==> src/rtl/apb_rr_arbiter_pkg.sv <==
// -----------------------------------------------------------------------------
// vmicro16_apb_pkg
//   Shared definitions for the round-robin APB arbiter: the transfer FSM state
//   encoding, reset values, the data word returned to a requester when the
//   watchdog aborts a transfer, and a sizing helper for the watchdog counter.
//   No ports (package).
// -----------------------------------------------------------------------------
package vmicro16_apb_pkg;

    typedef enum logic [1:0] {
        ST_IDLE   = 2'd0,
        ST_SETUP  = 2'd1,
        ST_ACCESS = 2'd2
    } apb_state_e;

    localparam apb_state_e RST_STATE = ST_IDLE;

    // Widest bus the abort constant covers; the arbiter slices what it needs.
    localparam int                       MAX_BUS_WIDTH = 64;
    localparam logic [MAX_BUS_WIDTH-1:0] ABORT_DATA    = '1;

    // Counter must be able to hold TIMEOUT itself; keep at least one bit so a
    // disabled watchdog (TIMEOUT = 0) still elaborates cleanly.
    function automatic int wdt_width(input int timeout);
        return (timeout > 0) ? $clog2(timeout + 1) : 1;
    endfunction

endpackage

==> src/rtl/apb_rr_arbiter_if.sv <==
// -----------------------------------------------------------------------------
// apb_rr_arbiter_if
//   APB bundle carrying PORTS side-by-side requester lanes; lane i occupies
//   slice [i*BUS_WIDTH +: BUS_WIDTH] of the wide fields and bit i of the
//   1-bit fields. Used with PORTS = MASTER_PORTS on the core side and
//   PORTS = 1 on the shared interconnect side.
//   Signals : PADDR, PWRITE, PSELx, PENABLE, PWDATA  (master -> slave)
//             PRDATA, PREADY                         (slave  -> master)
//   Modports: master (drives the request), slave (answers it)
// -----------------------------------------------------------------------------
interface apb_rr_arbiter_if #(
    parameter int BUS_WIDTH = 16,
    parameter int PORTS     = 1
) ();

    logic [PORTS*BUS_WIDTH-1:0] PADDR;
    logic [PORTS-1:0]           PWRITE;
    logic [PORTS-1:0]           PSELx;
    logic [PORTS-1:0]           PENABLE;
    logic [PORTS*BUS_WIDTH-1:0] PWDATA;
    logic [PORTS*BUS_WIDTH-1:0] PRDATA;
    logic [PORTS-1:0]           PREADY;

    modport master (
        output PADDR, PWRITE, PSELx, PENABLE, PWDATA,
        input  PRDATA, PREADY
    );

    modport slave (
        input  PADDR, PWRITE, PSELx, PENABLE, PWDATA,
        output PRDATA, PREADY
    );

endinterface

==> src/rtl/apb_rr_arbiter_picker.sv <==
// -----------------------------------------------------------------------------
// rr_priority_picker
//   Combinational round-robin selector. Returns the first set request bit
//   found searching upward from i_last+1 with wrap-around, so the previously
//   granted requester is considered last.
//   i_req   in  MASTER_PORTS  request vector
//   i_last  in  IDX_W         index granted most recently
//   o_idx   out IDX_W         chosen index (0 when nothing requested)
//   o_valid out 1             at least one request present
// -----------------------------------------------------------------------------
module rr_priority_picker
    import vmicro16_apb_pkg::*;
#(
    parameter  int MASTER_PORTS = 4,
    localparam int IDX_W        = $clog2(MASTER_PORTS)
) (
    input  logic [MASTER_PORTS-1:0] i_req,
    input  logic [IDX_W-1:0]        i_last,
    output logic [IDX_W-1:0]        o_idx,
    output logic                    o_valid
);

    always_comb begin
        logic [IDX_W-1:0] w_cand;
        w_cand  = '0;
        o_idx   = '0;
        o_valid = 1'b0;
        // Scan from the farthest candidate (i_last itself) back toward
        // i_last+1; later hits overwrite earlier ones, so the nearest wins.
        for (int k = MASTER_PORTS; k >= 1; k--) begin
            w_cand = IDX_W'((int'(i_last) + k) % MASTER_PORTS);
            if (i_req[w_cand]) begin
                o_idx   = w_cand;
                o_valid = 1'b1;
            end
        end
    end

endmodule

==> src/rtl/apb_rr_arbiter.sv <==
// -----------------------------------------------------------------------------
// apb_rr_arbiter
//   Shares one APB master port between MASTER_PORTS requesting cores using
//   round-robin priority. A chosen request is latched and replayed on the
//   shared port as SETUP then ACCESS; completion (PREADY/PRDATA) is routed
//   back only to the granted core. A watchdog aborts an ACCESS phase that has
//   waited TIMEOUT cycles, returning all-ones data and pulsing ERR_TIMEOUT.
//   clk          in   clock, rising edge
//   reset        in   asynchronous, active-low reset
//   s_apb        slave  modport, MASTER_PORTS requester lanes
//   m_apb        master modport, shared interconnect port (one lane)
//   GRANT        out  index of the current or last granted requester
//   ERR_TIMEOUT  out  one-cycle pulse when the watchdog aborts a transfer
// -----------------------------------------------------------------------------
module apb_rr_arbiter
    import vmicro16_apb_pkg::*;
#(
    parameter int BUS_WIDTH    = 16,
    parameter int MASTER_PORTS = 4,
    parameter int TIMEOUT      = 255
) (
    input  logic                            clk,
    input  logic                            reset,
    apb_rr_arbiter_if.slave                 s_apb,
    apb_rr_arbiter_if.master                m_apb,
    output logic [$clog2(MASTER_PORTS)-1:0] GRANT,
    output logic                            ERR_TIMEOUT
);

    localparam int              GW        = $clog2(MASTER_PORTS);
    localparam int              WW        = wdt_width(TIMEOUT);
    localparam logic [GW-1:0]   RST_LAST  = GW'(MASTER_PORTS - 1);
    localparam logic [WW-1:0]   WDT_LIMIT = WW'(TIMEOUT);

    apb_state_e                      r_state;
    apb_state_e                      w_state_nxt;
    logic [GW-1:0]                   r_grant;
    logic [GW-1:0]                   r_last;
    logic [BUS_WIDTH-1:0]            r_paddr;
    logic [BUS_WIDTH-1:0]            r_pwdata;
    logic                            r_pwrite;
    logic [WW-1:0]                   r_wdt;

    logic [GW-1:0]                   w_pick_idx;
    logic                            w_pick_valid;
    logic                            w_timeout;
    logic                            w_done;
    logic [MASTER_PORTS-1:0]         w_s_pready;
    logic [MASTER_PORTS*BUS_WIDTH-1:0] w_s_prdata;
    logic                            w_unused_penable;

    rr_priority_picker #(
        .MASTER_PORTS (MASTER_PORTS)
    ) u_picker (
        .i_req   (s_apb.PSELx),
        .i_last  (r_last),
        .o_idx   (w_pick_idx),
        .o_valid (w_pick_valid)
    );

    // Requester PENABLE carries no information here: the arbiter generates
    // its own SETUP/ACCESS sequence from PSELx alone.
    assign w_unused_penable = ^s_apb.PENABLE;

    // Abort only when the slave is still not ready in the cycle the count has
    // already reached TIMEOUT; a late PREADY in that same cycle still wins.
    assign w_timeout = (TIMEOUT != 0) && (r_state == ST_ACCESS)
                       && !m_apb.PREADY[0] && (r_wdt == WDT_LIMIT);

    always_ff @(posedge clk or negedge reset) begin
        if (!reset) begin
            r_state <= RST_STATE;
        end else begin
            r_state <= w_state_nxt;
        end
    end

    always_comb begin
        w_state_nxt = r_state;
        w_done      = 1'b0;
        w_s_pready  = '0;
        w_s_prdata  = '0;
        case (r_state)
            ST_IDLE: begin
                if (w_pick_valid) begin
                    w_state_nxt = ST_SETUP;
                end
            end
            ST_SETUP: begin
                w_state_nxt = ST_ACCESS;
            end
            ST_ACCESS: begin
                if (m_apb.PREADY[0] || w_timeout) begin
                    w_done      = 1'b1;
                    w_state_nxt = ST_IDLE;
                end
            end
            default: begin
                w_state_nxt = ST_IDLE;
            end
        endcase
        // Return path is combinational so the core sees completion in the
        // same cycle the shared slave signals it.
        if (w_done) begin
            w_s_pready[r_grant] = 1'b1;
            w_s_prdata[r_grant*BUS_WIDTH +: BUS_WIDTH] =
                m_apb.PREADY[0] ? m_apb.PRDATA : ABORT_DATA[BUS_WIDTH-1:0];
        end
    end

    always_ff @(posedge clk or negedge reset) begin
        if (!reset) begin
            r_grant  <= '0;
            r_last   <= RST_LAST;
            r_paddr  <= '0;
            r_pwdata <= '0;
            r_pwrite <= 1'b0;
            r_wdt    <= '0;
        end else begin
            // Latch the winner's request so later changes on its lane (even a
            // dropped PSELx) cannot disturb the transfer in flight.
            if ((r_state == ST_IDLE) && w_pick_valid) begin
                r_grant  <= w_pick_idx;
                r_last   <= w_pick_idx;
                r_paddr  <= s_apb.PADDR[w_pick_idx*BUS_WIDTH +: BUS_WIDTH];
                r_pwdata <= s_apb.PWDATA[w_pick_idx*BUS_WIDTH +: BUS_WIDTH];
                r_pwrite <= s_apb.PWRITE[w_pick_idx];
            end
            // SETUP is the only way into ACCESS, so clearing here clears on
            // entry; the count saturates at TIMEOUT instead of wrapping.
            if (r_state == ST_SETUP) begin
                r_wdt <= '0;
            end else if ((TIMEOUT != 0) && (r_state == ST_ACCESS)
                         && !m_apb.PREADY[0] && (r_wdt != WDT_LIMIT)) begin
                r_wdt <= r_wdt + WW'(1);
            end
        end
    end

    assign m_apb.PSELx   = (r_state != ST_IDLE);
    assign m_apb.PENABLE = (r_state == ST_ACCESS);
    assign m_apb.PADDR   = r_paddr;
    assign m_apb.PWRITE  = r_pwrite;
    assign m_apb.PWDATA  = r_pwdata;

    assign s_apb.PREADY  = w_s_pready;
    assign s_apb.PRDATA  = w_s_prdata;

    assign GRANT         = r_grant;
    assign ERR_TIMEOUT   = w_timeout;

endmodule

==> src/flat_wrapper.sv <==
// flat-port wrapper written by rule: the top's interface ports become plain ports
module apb_rr_arbiter_flat import vmicro16_apb_pkg::*;
#(
    parameter int BUS_WIDTH    = 16,
    parameter int MASTER_PORTS = 4,
    parameter int TIMEOUT      = 255
)
  (clk, reset, GRANT, ERR_TIMEOUT, s_apb_PADDR, s_apb_PWRITE, s_apb_PSELx, s_apb_PENABLE, s_apb_PWDATA, s_apb_PRDATA, s_apb_PREADY, m_apb_PADDR, m_apb_PWRITE, m_apb_PSELx, m_apb_PENABLE, m_apb_PWDATA, m_apb_PRDATA, m_apb_PREADY);
  apb_rr_arbiter_if #(.BUS_WIDTH(BUS_WIDTH), .PORTS((4))) s_apb_i ();
  apb_rr_arbiter_if #(.BUS_WIDTH(BUS_WIDTH), .PORTS(1)) m_apb_i ();
  input  logic clk;
  input  logic reset;
  output logic [$clog2(MASTER_PORTS)-1:0] GRANT;
  output logic ERR_TIMEOUT;
  input wire logic [$bits(s_apb_i.PADDR)-1:0] s_apb_PADDR;
  input wire logic [$bits(s_apb_i.PWRITE)-1:0] s_apb_PWRITE;
  input wire logic [$bits(s_apb_i.PSELx)-1:0] s_apb_PSELx;
  input wire logic [$bits(s_apb_i.PENABLE)-1:0] s_apb_PENABLE;
  input wire logic [$bits(s_apb_i.PWDATA)-1:0] s_apb_PWDATA;
  output wire logic [$bits(s_apb_i.PRDATA)-1:0] s_apb_PRDATA;
  output wire logic [$bits(s_apb_i.PREADY)-1:0] s_apb_PREADY;
  output wire logic [$bits(m_apb_i.PADDR)-1:0] m_apb_PADDR;
  output wire logic [$bits(m_apb_i.PWRITE)-1:0] m_apb_PWRITE;
  output wire logic [$bits(m_apb_i.PSELx)-1:0] m_apb_PSELx;
  output wire logic [$bits(m_apb_i.PENABLE)-1:0] m_apb_PENABLE;
  output wire logic [$bits(m_apb_i.PWDATA)-1:0] m_apb_PWDATA;
  input wire logic [$bits(m_apb_i.PRDATA)-1:0] m_apb_PRDATA;
  input wire logic [$bits(m_apb_i.PREADY)-1:0] m_apb_PREADY;
  assign s_apb_i.PADDR = s_apb_PADDR;
  assign s_apb_i.PWRITE = s_apb_PWRITE;
  assign s_apb_i.PSELx = s_apb_PSELx;
  assign s_apb_i.PENABLE = s_apb_PENABLE;
  assign s_apb_i.PWDATA = s_apb_PWDATA;
  assign s_apb_PRDATA = s_apb_i.PRDATA;
  assign s_apb_PREADY = s_apb_i.PREADY;
  assign m_apb_PADDR = m_apb_i.PADDR;
  assign m_apb_PWRITE = m_apb_i.PWRITE;
  assign m_apb_PSELx = m_apb_i.PSELx;
  assign m_apb_PENABLE = m_apb_i.PENABLE;
  assign m_apb_PWDATA = m_apb_i.PWDATA;
  assign m_apb_i.PRDATA = m_apb_PRDATA;
  assign m_apb_i.PREADY = m_apb_PREADY;
  apb_rr_arbiter #(.BUS_WIDTH(BUS_WIDTH), .MASTER_PORTS(MASTER_PORTS), .TIMEOUT(TIMEOUT)) u_core (.clk(clk), .reset(reset), .s_apb(s_apb_i), .m_apb(m_apb_i), .GRANT(GRANT), .ERR_TIMEOUT(ERR_TIMEOUT));
endmodule
==> config.mk <==
export PLATFORM = asap7
export DESIGN_NAME = apb_rr_arbiter_flat
export DESIGN_NICKNAME = d
export VERILOG_FILES = /design/src/rtl/apb_rr_arbiter_pkg.sv /design/src/rtl/apb_rr_arbiter_if.sv /design/src/rtl/apb_rr_arbiter_picker.sv /design/src/rtl/apb_rr_arbiter.sv /design/src/flat_wrapper.sv
export SDC_FILE = /design/constraint.sdc
export NUM_CORES = 1
export LEC_CHECK = 0
export BUFFER_PORTS_ARGS = -buffer_cell BUFx4_ASAP7_75t_R
export CORE_UTILIZATION = 50
export CORNER = TC
export CTS_BUF_LIST = BUFx4_ASAP7_75t_R BUFx8_ASAP7_75t_R BUFx16f_ASAP7_75t_R
export CTS_CLUSTER_DIAMETER = 50
export DETAILED_ROUTE_END_ITERATION = 10
export PLACE_DENSITY = 0.9
export SLEW_MARGIN = 30
export SYNTH_ARGS = -nofsm -noshare
export SYNTH_HDL_FRONTEND = slang
export SYNTH_HIERARCHICAL = 1
export SYNTH_MINIMUM_KEEP_SIZE = 0
export SYNTH_SLANG_ARGS = --single-unit
==> constraint.sdc <==
# times in ps, capacitances in fF
create_clock -name clk -period 910 [get_ports clk]
set_input_delay 91 -clock clk [delete_from_list [all_inputs] [get_ports clk]]
set_output_delay 91 -clock clk [all_outputs]
set_load 0.5 [all_outputs]
Word-level counts from Yosys, hierarchy flattened
Index checks and enable logic that the tools add are counted.
{"block": "totals", "reg_bits": 47, "inputBits": 159, "output_inout_bits": 106, "wordCells": 72}
{"block": "op_classes", "addsub": 6, "n_lt_le_gt_ge": 7, "eq_ne": 6, "shift": 4, "n_mux": 30, "n_bitwise": 1, "reduce_logical": 11}
{"cell": "64-bit by 7-bit variable part select with 16-bit output", "count": 2}
{"cell": "64-bit bitwise AND", "count": 1}
{"cell": "64-bit 2-to-1 mux", "count": 1}
{"cell": "16-bit by 34-bit variable shift with 64-bit output (first input constant)", "count": 1}
{"cell": "16-bit by 34-bit variable part select with 64-bit output", "count": 1}
{"cell": "6-bit negator with 34-bit output", "count": 1}
{"cell": "2-bit by 3-bit less-than comparator with 1-bit output (second input constant)", "count": 6}
{"cell": "16-bit 2-to-1 mux", "count": 1}
{"cell": "8-bit 2-to-1 mux", "count": 2}
{"cell": "1-bit 2-to-1 mux", "count": 12}
{"cell": "2-bit 2-to-1 mux", "count": 6}
{"cell": "1-bit binary-select mux with 2-bit select", "count": 5}
{"cell": "8-bit by 1-bit adder with 8-bit output (second input constant)", "count": 1}
{"cell": "8-bit == test (second input constant)", "count": 1}
{"cell": "8-bit inequality test (second input constant)", "count": 1}
{"cell": "2-bit case mux with 3 select lines", "count": 1}
{"cell": "1-bit logical AND", "count": 5}
{"cell": "2-bit by 1-bit adder with 2-bit output (second input constant)", "count": 2}
{"cell": "2-bit adder (second input constant)", "count": 2}
{"cell": "4-bit 2-to-1 mux", "count": 1}
{"cell": "2-bit by 1-bit inequality test with 1-bit output (second input constant)", "count": 2}
{"cell": "2-bit nonzero test", "count": 2}
{"cell": "1-bit demux with 2-bit select", "count": 1}
{"cell": "2-bit by 1-bit == test with 1-bit output (second input constant)", "count": 1}
{"cell": "6 further kinds", "count": 6}

Depth between registers and ports, before layout
Gate-level depths: netlist of the first run.
{"block": "depth", "ltp_word": 9, "mapped_depth": 12, "ltp_nobuf": 9}

Modules after synthesis
Netlist of the first run, hierarchy kept.
{"mod": "apb_rr_arbiter", "instances": 1, "cells_each": 518, "area_each_um2": 60.317, "seq_area_each_um2": 17.817}
{"mod": "rr_priority_picker", "instances": 1, "cells_each": 16, "area_each_um2": 1.341, "seq_area_each_um2": 0.000}

Worst setup path after synthesis of the first run
No wires, ideal clock.
{"block": "synth_path", "kind": "input port to flip-flop", "start": "input s_apb_PSELx[3]", "end": "register u_core.r_paddr[10] (netlist: u_core/m_apb.PADDR[10])", "setup_time_ps": 26.9, "arrival_ps": 332.9, "t_required_ps": 883.1, "slack_ps": 550.2, "path_stages": 10, "n_path_buf": 3, "path_cell_list": "AND2x2 AO21x1 AO32x1 AO21x2 BUFx3 BUFx3 BUFx2 OA211x2 OR3x1 OAI21x1"}
{"block": "synth_via", "elab_chain_len": 7, "word_cells_on_any_way": 18, "classes_between": "1 x shift; 16 x mux; 1 x reduce/logical"}
{"item": "start: declaration", "line_no": "flat_wrapper.sv:17", "source": "input wire logic [$bits(s_apb_i.PSELx)-1:0] s_apb_PSELx;"}
{"item": "1-bit binary-select mux with 2-bit select", "line_no": "apb_rr_arbiter_picker.sv:32", "source": "if (i_req[w_cand]) begin"}
{"item": "1-bit 2-to-1 mux (implied by the code)", "line_no": "apb_rr_arbiter_picker.sv:32"}
{"item": "2-bit 2-to-1 mux (3 in a row)", "line_no": "apb_rr_arbiter_picker.sv:32"}
{"item": "2-bit 2-to-1 mux *", "line_no": "apb_rr_arbiter_picker.sv:32"}
{"item": "named net u_core.w_pick_idx[0]", "line_no": "apb_rr_arbiter.sv:44", "source": "logic [GW-1:0] w_pick_idx;"}
{"item": "64-bit by 7-bit variable part select with 16-bit output *", "line_no": "apb_rr_arbiter.sv:125", "source": "r_paddr <= s_apb.PADDR[w_pick_idx*BUS_WIDTH +: BUS_WIDTH];"}
{"item": "end signal: assignment", "line_no": "apb_rr_arbiter.sv:125"}
{"item": "end: declaration", "line_no": "apb_rr_arbiter.sv:39", "source": "logic [BUS_WIDTH-1:0] r_paddr;"}
Mark *: on every way through the listed nets, which the timed path passes. The rest lies on a longest branch. The select of a mux whose other input is x is not followed.
A chain may end at the register's enable or synchronous reset.

Worst setup path after layout of the first run
{"block": "layout_path", "start": "register u_core.r_last[1]", "end": "register u_core.r_paddr[1] (netlist: u_core/m_apb.PADDR[1])"}
{"block": "layout_via", "elab_chain_len": 8, "word_cells_on_any_way": 22, "classes_between": "4 x add/sub; 1 x shift; 16 x mux; 1 x reduce/logical"}
{"item": "start: declaration", "line_no": "apb_rr_arbiter.sv:38", "source": "logic [GW-1:0] r_last;"}
{"item": "start signal: assignment", "line_no": "apb_rr_arbiter.sv:124", "source": "r_last <= w_pick_idx;"}
{"item": "2-bit by 1-bit adder with 2-bit output", "line_no": "apb_rr_arbiter_picker.sv:31", "source": "w_cand = IDX_W'((int'(i_last) + k) % MASTER_PORTS);"}
{"item": "1-bit binary-select mux with 2-bit select", "line_no": "apb_rr_arbiter_picker.sv:32"}
{"item": "1-bit 2-to-1 mux (implied by the code)", "line_no": "apb_rr_arbiter_picker.sv:32"}
{"item": "2-bit 2-to-1 mux (3 in a row)", "line_no": "apb_rr_arbiter_picker.sv:32"}
{"item": "2-bit 2-to-1 mux *", "line_no": "apb_rr_arbiter_picker.sv:32"}
{"item": "named net u_core.w_pick_idx[1]", "line_no": "apb_rr_arbiter.sv:44"}
{"item": "64-bit by 7-bit variable part select with 16-bit output *", "line_no": "apb_rr_arbiter.sv:125"}
Marks and branches as above.

==> run metrics, run 1 <==
# fillers=635; Worst Path Arrival=526 ps; number of DRC markers in iteration 0=126; Synth area leader=DFFASRHQNx1; DR vias/cell=6.27; CP max stage cell=OA211x2; R2R depth=11; Layout Skew=~3.3 ps; chip height=13.1 um; share of flip-flops with an asynchronous set or reset=100%; site row count=40; share of the synthesized area in the top cell type=28.9%; largest net degree at the start of global routing=about 130; VDD IR max=approximately 3500 uV; port buffer count=260; Antenna Cells=0; DRC=0; cells after synthesis=534; WL/cell=1.88 um; Global Route Usage Sum=12.1%; Total Wirelength=approximately 1700 um; CTS Buffer Depth=2; most common cell in the synthesized netlist=INVx1; most used flip-flop cell after synthesis=DFFASRHQNx1; critical path, cell by cell=INVx1, INVx2, OR3x1, OA211x2, AOI21x1, BUFx6f, BUFx6f, INVx1, OA211x2, OR3x1, OAI21x1; pre-CTS setup slack=321 ps; CP required=between 900 and 1000 ps; crit-path max cell delay=roughly 80 ps; # clock sinks=47; final slew viol count=0; max cap viols=0; Setup TNS=0 ps; top post-synthesis cells by area=DFFASRHQNx1, OA211x2, NAND2x1; Horiz. Die Dim=between 10 and 15 um; Yosys cell types=25; fmax=between 2000 and 2500 MHz; Detailed Routing Iterations Pass 1=4; RD Place Congestion=~0.56; reg2reg setup slack=about 420 ps; IO Pins=approximately 270; hold-fix buffers at CTS=0; starting density of the core=51.6%; number of global-route vias before repair=~5.6k; Clk Latency, worst-skew pair=between 50 and 60 ps; nets=977; cts bufs inserted=5; post-synthesis sequential area ratio=between 20% and 30%; worst flop-to-flop path startpoint=u_core/r_last[1]$_DFFE_PN1P_; Post-DP HPWL=1390 um; core area=120 sq um; final hold vios=0; share of cells above drive strength 1=53.1%; Top delay family on crit path=buffers and inverters; H-tree depth=2; Yosys warning count=34; TritonCTS clock tree=done; actual slew at the worst max-slew pin=185 ps; Startpoint Class=flip-flop; PwrDens=5110 nW/um^2; DRT antenna net count=0; status=completed; synthesized area=a little over 60 sq um; Post-synth top cells=INVx1, NAND2x1, OA211x2; area grow syn2layout=48.3%; Pwr Total=0.467 mW; Reg2Reg Capture Point=u_core/m_apb.PADDR[1]$_DFFE_PN0P_; Final period util=53.6%; worst relative slew slack=42.2%; Reg clk slew, reported paths=approximately 27 ps; Min Hold Slack=approximately 42 ps; RSZ-0062 raised after global routing=false; final worst slack=422 ps; Post-CTS Setup Inserts=0; cts repair resizes=0; syn_area_per_cell=~0.12 sq um; Period minus WS final=between 400 and 500 ps; FF+latch count, synth=between 40 and 50; GR Overflow Total=0; Setup-failing EPs final=0; CTS root buf=BUFx4; vias=5633; Critical Path Sink Type=flip-flop; Lkg Pwr=88.1 nW; global-route wire length before repair=between 2000 and 3000 um; CP Class=reg2reg; worst-path fanout max=33; Critical path buffers and inverters=5; die area=172 sq um; HP Class=in2async
[cells in the final DEF (no fill, tap or decap), types with 2 or more instances in the layout]
master       instances
BUFx4              266
AND3x1               5
INVx2                4
OA211x2             70
AND2x4              36
OR2x2               16
TIEHIx1             47
OAI21x1             45
AND2x2              29
OR3x1               40
BUFx6f               3
AND4x2               4
OR4x1                9
NAND2x1             71
BUFx24               2
DFFASRHQNx1         47
AO21x1               3
NOR2x1               3
INVx1              110
[per-stage QoR]
stage / utilization (%) / instances / instance area, sq um
2_1_floorplan: - / 580 / 63.7
3_3_place_gp: 74.7 / 887 / 89.4
3_5_place_dp: 74.8 / 887 / 89.4
4_1_cts: 75.5 / 895 / 90.3
5_1_grt: 76.5 / 899 / 91.4
6_report: 76.5 / 899 / 91.4
[registers in the layout, summed over array words and instances, names as in the netlist]
register / cells
u_core/m_apb.PADDR: 16
u_core/m_apb.PWDATA: 16
u_core/r_last: 2
u_core/r_wdt: 8
u_core/GRANT: 2
u_core/r_state: 2
u_core/m_apb.PWRITE: 1
[final cells by class]
type,instances,area [sq um],share of cell area [%]
inverter,114,5.04,5.52
timing repair buffer,266,27.9,30.6
sequential,47,17.8,19.5
clock buffer,7,0.787,0.861
multi-input combinational,337,35.4,38.7
tap,80,2.33,2.55
clock inverter,1,0.102,0.112
tie,47,2.06,2.25
[worst max path at each step]
stage | from | endpoint | cells after the start
2_1_floorplan | s_apb_PSELx[3] | u_core/m_apb.PADDR[10]$_DFFE_PN0P_ | 10
3_3_place_gp | s_apb_PSELx[3] | u_core/m_apb.PADDR[1]$_DFFE_PN0P_ | 9
3_5_place_dp | s_apb_PSELx[3] | u_core/m_apb.PADDR[1]$_DFFE_PN0P_ | 9
4_1_cts | u_core/r_last[1]$_DFFE_PN1P_ | u_core/m_apb.PADDR[1]$_DFFE_PN0P_ | 9
5_1_grt | u_core/r_last[1]$_DFFE_PN1P_ | u_core/m_apb.PADDR[1]$_DFFE_PN0P_ | 11
6_report | u_core/r_last[1]$_DFFE_PN1P_ | u_core/m_apb.PADDR[1]$_DFFE_PN0P_ | 11
[report_power, final]
part / internal, mW / switching (mW)
Clock: 0.0163 / 0.0204
Combinational: 0.170 / 0.139
Sequential: 0.0971 / 0.0242
[cells by family after synthesis]
kind of cell | share of synthesized area [%]
flops | 28.9
simple gates | 34.2
other cells | 0.0709
compound gates | 23.1
buf+inv | 13.7
[metal layers]
metal  GRT usage, %  share of wire (%)  up-vias  wire length [um]
M1                -                  -     2242                 -
M6                0                  0        0                 0
M5             4.94                6.2        0               105
M7                0                  0        -                 0
M2             23.1                 31     2853               518
M3             23.5                 44      439               751
M4             8.29                 18       99               312
Power figures use the tool's default switching activity.
==> run 2: changes to the inputs <==
CORE_UTILIZATION = 43   (was 50)
PLACE_DENSITY = 0.83   (was 0.9)
clock period = 430 ps   (was 910 ps; I/O delays follow)
==> run metrics, run 2 (synthesis gave the netlist of run 1 again) <==
DRT antenna net count=0 (unchanged); CP Class=reg2out (was reg2reg); chip height=14.0 um (was 13.1 um); WL/cell=1.82 um (was 1.88 um); status=finished, violations left (was completed); GR Overflow Total=0 (unchanged); actual slew at the worst max-slew pin=162 ps (was 185 ps); cts bufs inserted=5 (unchanged); Post-DP HPWL=1410 um (was 1390 um); TritonCTS clock tree=done (unchanged); PwrDens=10600 nW/um^2 (was 5110 nW/um^2); largest net degree at the start of global routing=48 (was 134); RSZ-0062 raised after global routing=false (unchanged); Lkg Pwr=87.1 nW (was 88.1 nW); Register Area=17.8 sq um (unchanged); RD Place Congestion=0.559 (was 0.556); max cap viols=0 (unchanged); Reg2Reg Capture Point=u_core/m_apb.PADDR[14]$_DFFE_PN0P_ (was u_core/m_apb.PADDR[1]$_DFFE_PN0P_); die area=195 sq um (was 172 sq um); Startpoint Class=flip-flop (unchanged); dpl cell area=90.5 sq um (was 89.4 sq um); cts repair resizes=0 (unchanged); Setup-failing EPs final=0 (unchanged); # clock sinks=47 (unchanged); most frequent cells in the layout=BUFx4, INVx1, NAND2x1 (unchanged); final worst slack=32.6 ps (was 422 ps); Final Non-Filler Cells=910 (was 899); port buffer count=260 (unchanged); final slew viol count=0 (unchanged); nets=981 (was 977); failing checks=hold timing; worst flop-to-flop path startpoint=u_core/r_last[1]$_DFFE_PN1P_ (unchanged); design area=91.2 sq um (was 91.4 sq um); IO Pins=265 (unchanged); H-tree depth=2 (unchanged); Critical Path Sink Type=primary output (was flip-flop); Layout Skew=2.94 ps (was 3.28 ps); worst relative slew slack=49.3% (was 42.2%); number of global-route vias before repair=5519 (was 5632); hold-fix buffers at CTS=0 (unchanged); Total Wirelength=1660 um (was 1690 um); HP Class=in2async (unchanged); Horiz. Die Dim=14.0 um (was 13.1 um); Antenna Cells=0 (unchanged); global-route wire length before repair=2600 um (was 2670 um); CTS Buffer Depth=2 (unchanged); starting density of the core=43.5% (was 51.6%); fmax=2520 MHz; commonest non-fill, non-tap cell in the layout=BUFx4 (unchanged); area grow syn2layout=47.8% (was 48.3%); Detailed Routing Iterations Pass 1=4 (unchanged); R2R depth=10 (was 11); reg2reg setup slack=55 ps (was 422 ps); site row count=44 (was 40); DR vias/cell=6.19 (was 6.27); multi-input logic area=35.4 sq um (unchanged); Reg clk slew, reported paths=25 ps (was 27 ps); Worst Path Arrival=354 ps (was 526 ps); Period minus WS final=just under 400 ps; Pwr Total=0.965 mW (was 0.467 mW); Post-CTS Setup Inserts=0 (unchanged); Post-Place Cells=903 (was 887); core area=142 sq um (was 120 sq um); worst-path fanout max=17 (was 33); pre-CTS setup slack=57.9 ps (was 321 ps); VDD IR max=3210 uV (was 3480 uV); vias=5629 (was 5633); Finished Core Util=64.3% (was 76.5%); Global Route Usage Sum=10.3% (was 12.1%); final hold vios=4 (was 0); Min Hold Slack=-4.76 ps (was 42.2 ps); number of DRC markers in iteration 0=99 (was 126); CP required=387 ps (was 948 ps); DRC=0 (unchanged); # fillers=790 (was 635); CTS root buf=BUFx4 (unchanged); Final period util=a little over 90%; Setup TNS=0 ps (unchanged); Clk Latency, worst-skew pair=57 ps (was 58 ps); share of cells above drive strength 1=53.2% (was 53.1%)
[run 2: per-layer routing]
metal	GRT usage (%)	wire length [um]	vias to the layer above
M7	0	0	-
M6	0	0	0
M5	4.54	109	0
M4	6.00	260	105
M3	19.8	738	424
M2	20.2	550	2851
M1	-	-	2249
[run 2: critical path, stage by stage, from the launching register on]
cell         delay (ps)
DFFASRHQNx1          80
OR4x1                56
OAI21x1              28
AND4x2               72
AND2x4               30
BUFx4                22
[run 2: worst max-delay path by stage]
stage	from	endpoint	cells past startpoint
finish	u_core/r_wdt[0]$_DFFE_PN0P_	s_apb_PRDATA[58]	5
global route	u_core/r_wdt[0]$_DFFE_PN0P_	s_apb_PRDATA[58]	5
CTS	u_core/r_wdt[0]$_DFFE_PN0P_	s_apb_PRDATA[37]	5
detailed placement	u_core/r_last[1]$_DFFE_PN1P_	u_core/m_apb.PWDATA[11]$_DFFE_PN0P_	9
global placement	u_core/r_last[1]$_DFFE_PN1P_	u_core/m_apb.PWDATA[11]$_DFFE_PN0P_	9
floorplan	u_core/r_last[1]$_DFFE_PN1P_	u_core/m_apb.PADDR[6]$_DFFE_PN0P_	11
[run 2: report_power, final]
| group | switching (mW) | internal [mW] | total (mW) | leakage [nW] |
|---|---|---|---|---|
| clock network | 0.0409 | 0.0263 | 0.0672 | 0.793 |
| registers | 0.0508 | 0.206 | 0.256 | 7.88 |
| logic | 0.292 | 0.350 | 0.641 | 78.4 |
[run 2: area by class of cell]
type	instances	area share, %
multi-input cells	337	38.8
repair buffers	270	30.3
flip-flops and latches	47	19.5
inverters	114	5.52
well taps	88	2.82
tie cells	47	2.26
clock buffers	6	0.672
clock inverters	1	0.0800
==> run 3: changes to the inputs <==
SYNTH_HIERARCHICAL = unset   (was 1)
SYNTH_MINIMUM_KEEP_SIZE = unset   (was 0)
==> run metrics, run 3 <==
status=completed (was finished, violations left); most frequent cells in the layout=BUFx4, OA211x2, AND3x1 (was BUFx4, INVx1, NAND2x1); pre-CTS setup slack=89.1 ps (was 57.9 ps); Horiz. Die Dim=13.9 um (was 14.0 um); CP Class=reg2out (unchanged); max cap viols=0 (unchanged); actual slew at the worst max-slew pin=160 ps (was 162 ps); cts repair resizes=0 (unchanged); Post-DP HPWL=1500 um (was 1410 um); final worst slack=21.9 ps (was 32.6 ps); Global Route Usage Sum=11.3% (was 10.3%); syn_area_per_cell=0.127 sq um (was 0.115 sq um); DR vias/cell=7.16 (was 6.19); XOR/XNOR share of the synthesized area=0.526% (was 0%); H-tree depth=2 (unchanged); Post-Place Cells=825 (was 903); core area=138 sq um (was 142 sq um); Lkg Pwr=79.4 nW (was 87.1 nW); share of the synthesized area in the top cell type=29.2% (was 28.9%); largest net degree at the start of global routing=67 (was 48); HP Class=in2async (unchanged); vias=5958 (was 5629); final hold vios=0 (was 4); port buffer count=260 (unchanged); DRC=0 (unchanged); Setup TNS=0 ps (unchanged); TritonCTS clock tree=done (unchanged); fmax=2450 MHz (was 2520 MHz); RSZ-0062 raised after global routing=false (unchanged); Setup-failing EPs final=0 (unchanged); site row count=43 (was 44); worst-path fanout max=34 (was 17); number of global-route vias before repair=5636 (was 5519); FF+latch count, synth=47 (unchanged); cells after synthesis=479 (was 534); post-synthesis sequential area ratio=29.2% (was 28.9%); Startpoint Class=flip-flop (unchanged); Post-synth top cells=AND3x1, OA211x2, DFFASRHQNx1 (was INVx1, NAND2x1, OA211x2); largest family of logic cells by synthesized area=compound AO/OA/AOI/OAI gates (was simple AND/OR/NAND/NOR gates); nets=906 (was 981); worst relative slew slack=50.0% (was 49.3%); Compound-Gate Fraction of Synth Area=38.2% (was 23.1%); CP required=387 ps (about the same); # clock sinks=47 (unchanged); share of flip-flops with an asynchronous set or reset=100% (unchanged); R2R depth=5 (was 10); area grow syn2layout=46.4% (was 47.8%); chip height=13.9 um (was 14.0 um); most used flip-flop cell after synthesis=DFFASRHQNx1 (unchanged); design area=89.3 sq um (was 91.2 sq um); Yosys warning count=1 (was 34); Worst Path Arrival=365 ps (was 354 ps); final slew viol count=0 (unchanged); Post-CTS Setup Inserts=0 (unchanged); CTS Buffer Depth=2 (unchanged); Detailed Routing Iterations Pass 1=5 (was 4); Clk Latency, worst-skew pair=57 ps (about the same); Period minus WS final=408 ps (was 397 ps); top post-synthesis cells by area=DFFASRHQNx1, OA211x2, AND3x1 (was DFFASRHQNx1, OA211x2, NAND2x1); Yosys cell types=33 (was 25); commonest non-fill, non-tap cell in the layout=BUFx4 (unchanged); Final period util=94.9% (was 92.4%); PwrDens=10900 nW/um^2 (was 10600 nW/um^2); RD Place Congestion=0.584 (was 0.559); Adder-Cell Fraction of Synth Area=0% (unchanged); simple-gate portion of the synthesized area=21.1% (was 34.2%); Critical Path Sink Type=primary output (unchanged); WL/cell=2.25 um (was 1.82 um); Layout Skew=3.30 ps (was 2.94 ps); DRT antenna net count=0 (unchanged); dpl cell area=88.6 sq um (was 90.5 sq um); starting density of the core=44.2% (was 43.5%); Antenna Cells=0 (unchanged); IO Pins=265 (unchanged); Synth area leader=DFFASRHQNx1 (unchanged); GR Overflow Total=0 (unchanged); CTS root buf=BUFx4 (unchanged); Reg clk slew, reported paths=26 ps (was 25 ps); synthesized area=61.0 sq um (was 61.7 sq um); Final Non-Filler Cells=832 (was 910); Total Wirelength=1870 um (was 1660 um); # fillers=750 (was 790); die area=193 sq um (was 195 sq um); global-route wire length before repair=2850 um (was 2600 um); cts bufs inserted=5 (unchanged); VDD IR max=3510 uV (was 3210 uV); share of cells above drive strength 1=54.2% (was 53.2%); number of DRC markers in iteration 0=156 (was 99)
[run 3: metal layers]
metal / wire, um / part of all wire (%) / track usage (%)
M2: 603 / 32 / 22.7
M3: 817 / 44 / 21.3
M4: 307 / 16 / 7.00
M5: 140 / 7.5 / 5.14
M6: 0 / 0 / 0
M7: 0 / 0 / 0
[run 3: report_power, final]
group	leakage (nW)	internal, mW	total (mW)	switching, mW
Clock	0.716	0.0254	0.0640	0.0387
Combinational	70.6	0.345	0.670	0.325
Sequential	8.03	0.205	0.239	0.0348
[run 3: final cells by class]
class	count	area (sq um)	share of cell area [%]
Clock buffer	6	0.612	0.686
Inverter	44	1.94	2.17
Tap cell	86	2.51	2.81
Multi-Input combinational cell	330	36.5	40.9
Timing Repair Buffer	272	27.9	31.2
Sequential cell	47	17.8	20.0
Tie cell	47	2.06	2.30
[run 3: logic make-up after synthesis]
kind of cell / Yosys count
AO/OA/AOI/OAI: 185
XOR/XNOR: 2
buffers and inverters: 101
flip-flops: 47
other: 1
AND/OR/NAND/NOR: 143
[run 3: path summary, 6_finish.rpt]
check,startpoint,end,slack (ps)
setup / recovery,u_core.r_wdt[0]$_DFFE_PN0P_,s_apb_PRDATA[21],22
hold / removal,reset,u_core.m_apb.PWDATA[0]$_DFFE_PN0P_,11
setup reg to reg,u_core.r_last[0]$_DFFE_PN1P_,u_core.m_apb.PWDATA[12]$_DFFE_PN0P_,99
hold reg to reg,u_core.GRANT[0]$_DFFE_PN0P_,u_core.GRANT[0]$_DFFE_PN0P_,63
max in group asynchronous,reset,u_core.r_last[1]$_DFFE_PN1P_,339
min in group clk,s_apb_PWDATA[17],u_core.m_apb.PWDATA[1]$_DFFE_PN0P_,16
[run 3: worst max-delay path, stage by stage, from the launching register on]
cell and delay (ps):
DFFASRHQNx1 75, OR3x1 51, NOR3x1 32, OA211x2 80
AND3x1 39, BUFx4 24
[run 3: metrics by stage]
stage	utilization [%]	total power [mW]	hold WS (ps)
after CTS	64.7	0.977	1.65
after detailed placement	64.2	0.914	64.6
after global placement	64.0	0.898	64.7
after global routing	64.7	1.01	13.5
final	64.7	0.974	10.8
after floorplan	-	0.727	16.3
[run 3: repair_timing]
| action | CTS | global route |
|---|---|---|
| hold buffers | 0 | 1 |
| hold endpoints to repair | 0 | 1 |
| endpoints found under the setup margin | 0 | 0 |
